===== src/rtl/game_pkg.sv =====
`default_nettype none
// ============================================================================
// Module : game_pkg
// Brief  : Shared types and constants for the ghost game datapath and control.
// Rev    : 1.0 - initial release
// ============================================================================
package game_pkg;

  localparam int COORD_W = 7;
  localparam int X_W     = 3;
  localparam int Y_W     = 4;

  // Coordinates are packed as {X[2:0], Y[3:0]}.
  localparam logic [COORD_W-1:0] START_COORD    = 7'b100_0100;
  localparam logic [COORD_W-1:0] SCORE_COORD_LO = 7'h0D;
  localparam logic [COORD_W-1:0] SCORE_COORD_HI = 7'h0F;

  typedef enum logic [1:0] {
    UP    = 2'b00,
    DOWN  = 2'b01,
    LEFT  = 2'b10,
    RIGHT = 2'b11
  } dir_t;

  typedef enum logic [1:0] {
    IDLE  = 2'b00,
    RUN   = 2'b01,
    PAUSE = 2'b10,
    OVER  = 2'b11
  } state_t;

  // Opposite headings share the axis bit and differ in the sign bit.
  function automatic logic is_reverse(input dir_t a, input dir_t b);
    return (a[1] == b[1]) && (a[0] != b[0]);
  endfunction

  function automatic logic [COORD_W-1:0] move_coord(input logic [COORD_W-1:0] c,
                                                    input dir_t d);
    logic [X_W-1:0] x;
    logic [Y_W-1:0] y;
    x = c[COORD_W-1:Y_W];
    y = c[Y_W-1:0];
    case (d)
      UP:      y = y - Y_W'(1);
      DOWN:    y = y + Y_W'(1);
      LEFT:    x = x - X_W'(1);
      default: x = x + X_W'(1);
    endcase
    return {x, y};
  endfunction

  function automatic logic in_score_area(input logic [COORD_W-1:0] c);
    return (c >= SCORE_COORD_LO) && (c <= SCORE_COORD_HI);
  endfunction

endpackage
`default_nettype wire


===== src/rtl/tick_prescaler.sv =====
`default_nettype none
// ============================================================================
// Module : tick_prescaler
// Brief  : Divides clk by PRESCALE, one-cycle tick on the last count; holds when idle.
// Rev    : 1.0 - initial release
// ============================================================================
module tick_prescaler #(
  parameter int PRESCALE = 1024
) (
  input  logic clk,
  input  logic rstn,
  input  logic en,
  input  logic clr,
  output logic tick
);

  localparam int                C_CNT_W = (PRESCALE > 1) ? $clog2(PRESCALE) : 1;
  localparam logic [C_CNT_W-1:0] C_LAST  = C_CNT_W'(PRESCALE - 1);

  logic [C_CNT_W-1:0] r_pre_cnt;
  logic               w_tick;

  assign w_tick = en && (r_pre_cnt == C_LAST);
  assign tick   = w_tick;

  always_ff @(posedge clk or negedge rstn) begin
    if (!rstn) begin
      r_pre_cnt <= '0;
    end else if (clr) begin
      r_pre_cnt <= '0;
    end else if (en) begin
      r_pre_cnt <= w_tick ? '0 : r_pre_cnt + C_CNT_W'(1);
    end
  end

endmodule
`default_nettype wire


===== src/rtl/ghost_move_ctrl.sv =====
`default_nettype none
// ============================================================================
// Module : ghost_move_ctrl
// Brief  : Game FSM, step pacing and movement of the ghost on the 8x16 grid.
// Rev    : 1.0 - initial release
// ============================================================================
module ghost_move_ctrl #(
  parameter int                            PRESCALE    = 1024,
  parameter logic [game_pkg::COORD_W-1:0]  START_COORD = game_pkg::START_COORD,
  parameter logic [1:0]                    START_DIR   = 2'b11
) (
  input  logic                           clk,
  input  logic                           rstn,
  input  logic                           start,
  input  logic                           pause,
  input  logic                           dir_valid,
  input  logic [1:0]                     dir,
  input  logic [14:0]                    delay,
  input  logic                           game_over,
  output logic [game_pkg::COORD_W-1:0]   nowCoord,
  output logic                           step_pulse,
  output logic                           dp_clear,
  output logic [1:0]                     state
);

  import game_pkg::*;

  localparam int C_DELAY_W = 15;

  state_t               r_state;
  state_t               w_state_nxt;
  dir_t                 r_cur_dir;
  dir_t                 r_pend_dir;
  dir_t                 w_dir_in;
  logic [COORD_W-1:0]   r_coord;
  logic [C_DELAY_W-1:0] r_delay_lat;
  logic [C_DELAY_W-1:0] r_tick_cnt;
  logic [C_DELAY_W-1:0] w_delay_eff;
  logic                 w_tick;
  logic                 w_pre_en;
  logic                 w_start_run;
  logic                 w_restart;
  logic                 w_run_active;
  logic                 w_step;
  logic                 w_dir_accept;

  // ---------------------------------------------------------------- FSM
  always_ff @(posedge clk or negedge rstn) begin
    if (!rstn) begin
      r_state <= IDLE;
    end else begin
      r_state <= w_state_nxt;
    end
  end

  always_comb begin
    w_state_nxt = r_state;
    w_restart   = 1'b0;
    case (r_state)
      IDLE: begin
        // A datapath still flagging game-over has not finished clearing.
        if (start && !game_over) begin
          w_state_nxt = RUN;
        end
      end
      RUN: begin
        if (game_over) begin
          w_state_nxt = OVER;
        end else if (pause) begin
          w_state_nxt = PAUSE;
        end
      end
      PAUSE: begin
        if (game_over) begin
          w_state_nxt = OVER;
        end else if (pause) begin
          w_state_nxt = RUN;
        end
      end
      OVER: begin
        if (start) begin
          w_state_nxt = IDLE;
          w_restart   = 1'b1;
        end
      end
      default: begin
        w_state_nxt = IDLE;
      end
    endcase
  end

  assign w_start_run  = (r_state == IDLE) && (w_state_nxt == RUN);
  assign w_run_active = (r_state == RUN) && !game_over;
  assign w_pre_en     = (r_state == RUN);

  // -------------------------------------------------------- step pacing
  tick_prescaler #(
    .PRESCALE (PRESCALE)
  ) u_tick_prescaler (
    .clk  (clk),
    .rstn (rstn),
    .en   (w_pre_en),
    .clr  (w_start_run),
    .tick (w_tick)
  );

  assign w_delay_eff = (r_delay_lat == '0) ? C_DELAY_W'(1) : r_delay_lat;
  assign w_step      = w_run_active && w_tick
                       && (r_tick_cnt == (w_delay_eff - C_DELAY_W'(1)));

  always_ff @(posedge clk or negedge rstn) begin
    if (!rstn) begin
      r_tick_cnt  <= '0;
      r_delay_lat <= '0;
    end else begin
      // delay is only captured at interval boundaries, so edits land next interval.
      if (w_start_run || w_step) begin
        r_delay_lat <= delay;
      end
      if (w_start_run) begin
        r_tick_cnt <= '0;
      end else if (w_run_active && w_tick) begin
        r_tick_cnt <= w_step ? '0 : r_tick_cnt + C_DELAY_W'(1);
      end
    end
  end

  // ------------------------------------------------------ direction/move
  assign w_dir_in     = dir_t'(dir);
  assign w_dir_accept = dir_valid && ((r_state == RUN) || (r_state == PAUSE))
                        && !is_reverse(w_dir_in, r_cur_dir);

  always_ff @(posedge clk or negedge rstn) begin
    if (!rstn) begin
      r_coord    <= START_COORD;
      r_cur_dir  <= dir_t'(START_DIR);
      r_pend_dir <= dir_t'(START_DIR);
    end else if (w_restart) begin
      r_coord    <= START_COORD;
      r_cur_dir  <= dir_t'(START_DIR);
      r_pend_dir <= dir_t'(START_DIR);
    end else begin
      if (w_step) begin
        r_coord   <= move_coord(r_coord, r_pend_dir);
        r_cur_dir <= r_pend_dir;
      end
      // Old pend_dir is consumed by this step; a new command waits for the next one.
      if (w_dir_accept) begin
        r_pend_dir <= w_dir_in;
      end
    end
  end

  assign nowCoord   = r_coord;
  assign step_pulse = w_step;
  assign dp_clear   = w_restart;
  assign state      = r_state;

endmodule
`default_nettype wire

===== config.mk =====
export PLATFORM = asap7
export DESIGN_NAME = ghost_move_ctrl
export DESIGN_NICKNAME = d
export VERILOG_FILES = /design/src/rtl/game_pkg.sv /design/src/rtl/tick_prescaler.sv /design/src/rtl/ghost_move_ctrl.sv
export SDC_FILE = /design/constraint.sdc
export NUM_CORES = 1
export LEC_CHECK = 0
export ABC_CLOCK_PERIOD_IN_PS = 730
export BUFFER_PORTS_ARGS = -buffer_cell BUFx2_ASAP7_75t_R
export CAP_MARGIN = 20
export CORE_AREA = 1 1 13.6 13.8
export CORNER = TC
export DETAILED_ROUTE_END_ITERATION = 10
export DIE_AREA = 0 0 14.6 14.8
export HOLD_SLACK_MARGIN = 12.0
export PLACE_DENSITY = 0.49
export SETUP_SLACK_MARGIN = 2.0
export SLEW_MARGIN = 25
export SYNTH_ARGS = -nofsm -noshare
export SYNTH_HDL_FRONTEND = slang
export SYNTH_SLANG_ARGS = --single-unit

===== constraint.sdc =====
# times in ps, capacitances in fF
create_clock -name clk -period 730 [get_ports clk]
set_input_delay 73 -clock clk [delete_from_list [all_inputs] [get_ports clk]]
set_output_delay 73 -clock clk [all_outputs]
set_load 2 [all_outputs]

==> results of run 1 <==
through the flow:
step           hold slack [ps]  utilization [%]  instance area [µm²]  power (mW)
2_1_floorplan             46.3                -                 56.9       0.344
3_3_place_gp              63.0             38.2                 60.7       0.367
3_5_place_dp              64.3             38.2                 60.7       0.368
4_1_cts                   26.3             38.7                 61.5       0.415
5_1_grt                   24.1             38.7                 61.5       0.432
6_report                  28.2             38.7                 61.5       0.413
synth_stat cells (2+ instances only):
| cell type | n |
|---|---|
| OA31x2 | 2 |
| OA211x2 | 14 |
| BUFx3 | 2 |
| OR3x1 | 23 |
| AND2x2 | 26 |
| NAND3x1 | 7 |
| OAI21x1 | 13 |
| AO22x1 | 14 |
| XOR2x2 | 7 |
| AOI211x1 | 3 |
| OR2x2 | 4 |
| DFFASRHQNx1 | 53 |
| AND3x1 | 18 |
| AND4x1 | 24 |
| NOR3x1 | 2 |
| AOI21x1 | 5 |
| AND5x1 | 6 |
| AO32x1 | 2 |
| OR4x1 | 7 |
| OA21x2 | 16 |
| AO21x1 | 21 |
| OR5x1 | 9 |
| NAND2x1 | 23 |
| BUFx2 | 15 |
| NOR2x1 | 16 |
| XNOR2x2 | 21 |
| INVx1 | 29 |
registers in the layout, indices dropped and copies added (netlist names):
| name | count |
|---|---|
| nowCoord | 7 |
| r_cur_dir | 2 |
| r_delay_lat | 15 |
| state | 2 |
| r_tick_cnt | 15 |
| r_pend_dir | 2 |
| u_tick_prescaler.r_pre_cnt | 10 |
routing by layer:
metal | GRT usage [%] | wire length [µm]
M7 | 0 | 0
M6 | 0 | 0
M5 | 1.71 | 26
M4 | 1.81 | 59
M3 | 13.4 | 569
M2 | 16.0 | 510
worst min path at each step:
stage	end	slack (ps)	depth (start not counted)
2_1_floorplan	nowCoord[2]	46	0
3_3_place_gp	u_tick_prescaler.r_pre_cnt[2]	63	1
3_5_place_dp	u_tick_prescaler.r_pre_cnt[2]	64	1
4_1_cts	r_delay_lat[4]	26	2
5_1_grt	r_delay_lat[5]	24	2
6_report	r_delay_lat[4]	28	2
critical path: stages (launching register included):
cell and delay [ps]:
DFFASRHQNx1 86, AND4x1 61, NAND2x1 36, OR5x1 55
OA211x2 41, AND5x2 50, NAND2x1 104, AND4x2 61
logic make-up after synthesis:
group           count (synthesis)
compound gates                 91
xor+xnor                       28
simple gates                  169
other cells                     1
fa+ha+maj                       1
buf+inv                        48
flops                          53
power breakdown:
part           internal, mW  switching [mW]
Combinational         0.114           0.105
Clock                0.0190          0.0282
Sequential            0.102          0.0444
final cells by class:
type | count | area [µm²] | area share, %
Clock inverter | 1 | 0.0729 | 0.118
Sequential cell | 53 | 20.1 | 32.6
Multi-Input combinational cell | 289 | 31.7 | 51.6
Tie cell | 53 | 2.32 | 3.77
Tap cell | 94 | 2.74 | 4.45
Inverter | 30 | 1.33 | 2.16
Clock buffer | 7 | 0.758 | 1.23
Timing Repair Buffer | 34 | 2.49 | 4.05
==> metrics.cfg, run 1 <==
[pwr]
power.density_nw_per_um2 = 6710
power.leakage_nw = 40.5
vdd_drop_max_v = 0.00122

[setup_path]
rr_endpoint = r_tick_cnt[13]
worstSetupPathType = reg2reg
r2r_cells = 7
worstPathRequired_ps = 776
r2r_setup_slack_ps = 208
rr_startpoint = r_delay_lat[4]
cp-endpoint = r_tick_cnt[13]
crit_path_max_fanout = 26
endpoint_kind = register
arrival_ps = 568
start_kind = register
crit_start = r_delay_lat[4]

[sta]
fin_skew_ps = 3.96
min_period_ps = 522
rsz0062_at_grt = false
max_freq_mhz = 1920
drv_slew = 0
tightestPinTransition_ps = 193
finalCritPeriodShare_pct = 71.5
max-slew-margin-rel_pct = 39.6
hold_viol = 0
finalSetupTns_ps = 0
setup_viol = 0
timing.final.ws_setup_ps = 208

[placement]
dp_hpwl_um = 841
dp.cells = 553
place_ws_ps = 211
gp_congestion = 0.550
port_buffers = 33

[global_routing]
grt_overflow = 0
grt_max_degree = 54
grtUsageTotal_pct = 6.77
grt_pass1_wl_um = 1850
grt_pass1_vias = 3655

[yosys]
synth_largest_area_cell = DFFASRHQNx1
synthXorXnorAreaFrac_pct = 8.22
yosys.area_share.simple_pct = 30.5
netlist.area_leader.share_pct = 36.8
ys_seq_area_share_pct = 36.8
syn_area_um2 = 54.6
synth_seq_cells = 53
synth_comb_area_leader = simple AND/OR/NAND/NOR gates
synth_area_leaders = DFFASRHQNx1 37%, XNOR2x2 6.2%, AND4x1 4.5%, AND2x2 4.2%, NAND2x1 3.7%
syn_avg_cell_area_um2 = 0.140
syn_inst = 391
synthArstFlopShare_pct = 100
ys_types = 36
synth_ff_type = DFFASRHQNx1
yosys_warnings = 1
synth_compound_area_share_pct = 19.0
synthAdderAreaFrac_pct = 0.374

[clock_network]
holdBufCountCts = 0
ctsResizeCount = 0
cts_made_buffers = 5
cts.sinks = 53
root_buffer = BUFx4
htree_levels = 2
clkTransAtPathRegs_ps = 30
cts_tree = done
cts.path.max_buffers = 2
cts_setup_buffers = 0
clock_latency_ps = 61

[die]
num_rows = 47
core-area_um2 = 159
io-pin-count = 34
die-width_um = 14.6
die_y_um = 14.8
initial_core_util_pct = 34.4
dieArea_um2 = 216

[cells_and_area]
areaGrowthSynthToFinish_pct = 12.7
layout-drive-gt1-share_pct = 29.3
layout_common_cells = 53 x DFFASRHQNx1, 53 x TIEHIx1, 34 x BUFx2
final_cells = 561
antenna_cells = 0
final_nets = 490
n_fill_cell = 814

[drt]
num_vias = 3885
dr.first_iter.drc_count = 118
detail_route.first_pass.iterations = 3
vias_per_cell = 6.93
wl_um = 1170
drcViolationCount = 0
wl_per_cell_um = 2.08
ant_nets = 0

[status]
status = finished, final reports clean

[min_path]
min_from = delay[4]
hp-class = in2reg

[run]
max_cap_viol_count = 0

(Power assumes the default switching activity.)
==> run 2: changes to the inputs <==
- ABC_CLOCK_PERIOD_IN_PS: 730 -> 525
- clock period: 730 -> 525 ps (I/O delays scaled with it)
==> run 2 against run 1 <==
  * Final cell count increased by 4.1%
  * Sequential cell count unchanged
  * Worst hold slack got worse by 13 ps
  * Critical path type is now reg2out
  * Critical endpoint is now step_pulse
  * Largest power group unchanged
==> metrics.cfg, run 2 (synthesis results as in run 1) <==
[status]
status = finished, final reports clean

[min_path]
hp-class = in2async

[setup_path]
crit_chain = AND4x1 -> NAND2x1 -> OA21x2 -> XNOR2x2 -> OA21x2 -> AND5x1 -> AND4x1 -> BUFx2
cpMaxStageDelayCell = DFFASRHQNx1
rr_startpoint = r_delay_lat[2]
arrival_ps = 437
slowest_delay_ps = 83
endpoint_kind = output pin
r2r_setup_slack_ps = 56
worstPathRequired_ps = 473
start_kind = register
crit_path_max_fanout = 9
worstSetupPathType = reg2out
crit_start = r_delay_lat[2]
r2r_cells = 7
rr_endpoint = r_delay_lat[13]
cp-endpoint = step_pulse

[drt]
wl_um = 1130
dr.first_iter.drc_count = 89
ant_nets = 0
vias_per_cell = 6.85
detail_route.first_pass.iterations = 4
drcViolationCount = 0
wl_per_cell_um = 1.93
num_vias = 3999

[placement]
gp_congestion = 0.542
dpl_cell_area_um2 = 61.5
port_buffers = 33
dp_hpwl_um = 849
dp.cells = 562

[sta]
holdWs_ps = 15.6
hold_viol = 0
drv_slew = 0
finalSetupTns_ps = 0
finalCritPeriodShare_pct = 93.2
max-slew-margin-rel_pct = 51.1
min_period_ps = 489
setup_viol = 0
max_freq_mhz = 2040
rsz0062_at_grt = false
tightestPinTransition_ps = 157
fin_skew_ps = 4.89

[clock_network]
htree_levels = 2
cts.sinks = 53
clkTransAtPathRegs_ps = 29
ctsResizeCount = 0
cts_tree = done
clock_latency_ps = 61
cts_made_buffers = 5
root_buffer = BUFx4
cts.path.max_buffers = 2

[die]
num_rows = 47
initial_core_util_pct = 34.4
io-pin-count = 34
core-area_um2 = 159
die-width_um = 14.6
die_y_um = 14.8
dieArea_um2 = 216

[cells_and_area]
n_fill_cell = 805
layout_common_cells = 53 x DFFASRHQNx1, 53 x TIEHIx1, 48 x BUFx2
largest_registers = r_delay_lat (15), r_tick_cnt (15), u_tick_prescaler.r_pre_cnt (10)
antenna_cells = 0
layout-drive-gt1-share_pct = 32.7
multi_input_area_um2 = 31.7
areaGrowthSynthToFinish_pct = 16.0
final_nets = 514
final_cells = 584
regArea_um2 = 20.1
fin_area_um2 = 63.4

[global_routing]
grt_max_degree = 34
grt_pass1_wl_um = 1820
grtUsageTotal_pct = 6.60
grt_overflow = 0
grt_pass1_vias = 3701

[pwr]
vdd_drop_max_v = 0.00209
power.density_nw_per_um2 = 9170
power.leakage_nw = 42.9
power.total_mw = 0.581

[run]
max_cap_viol_count = 0

==> run 2: metal layers <==
metal / wire length, µm / global-route usage (%)
M7: 0 / 0
M6: 0 / 0
M5: 26 / 1.64
M4: 56 / 1.72
M3: 551 / 13.2
M2: 495 / 15.6
==> run 2: stage by stage <==
| step | utilization [%] | worst slack, ps |
|---|---|---|
| 6_report | 39.9 | 35.7 |
| 5_1_grt | 39.9 | 16.3 |
| 4_1_cts | 39.9 | 31.5 |
| 3_5_place_dp | 38.7 | 54.3 |
| 3_3_place_gp | 38.7 | 59.5 |
| 2_1_floorplan | - | 88.4 |
==> run 2: area by class of cell <==
class	instances	area share [%]
tie	53	3.66
sequential	53	31.7
timing repair buffer	58	6.90
tap	94	4.32
multi-input combinational	289	50.1
clock inverter	1	0.115
inverter	30	2.09
clock buffer	6	1.13
==> run 2: worst max-delay path: cells and delay by family (launching register included) <==
family	cells	cell delay [ps]
AO/OA/AOI/OAI	2	61
XOR/XNOR	1	37
buffers and inverters	1	23
AND/OR/NAND/NOR	4	172
flip-flops	1	83
==> run 2: how the worst min path moves through the flow <==
stage,start,endpoint,slack [ps],depth (start not counted)
CTS,rstn,nowCoord[0],18,1
global placement,u_tick_prescaler.r_pre_cnt[2],u_tick_prescaler.r_pre_cnt[2],65,1
floorplan,rstn,nowCoord[2],26,0
finish,rstn,nowCoord[0],16,1
global route,rstn,nowCoord[0],18,1
detailed placement,u_tick_prescaler.r_pre_cnt[2],u_tick_prescaler.r_pre_cnt[2],65,1
==> run 2: timing repair <==
action / 4_1_cts / 5_1_grt
hold endpoints to repair: 15 / 0
setup buffers: 0 / 0
hold buffers: 15 / 0
==> run 2: power breakdown <==
group | switching, mW | internal (mW) | total, mW
logic | 0.154 | 0.166 | 0.320
clock network | 0.0379 | 0.0262 | 0.0641
registers | 0.0550 | 0.142 | 0.197
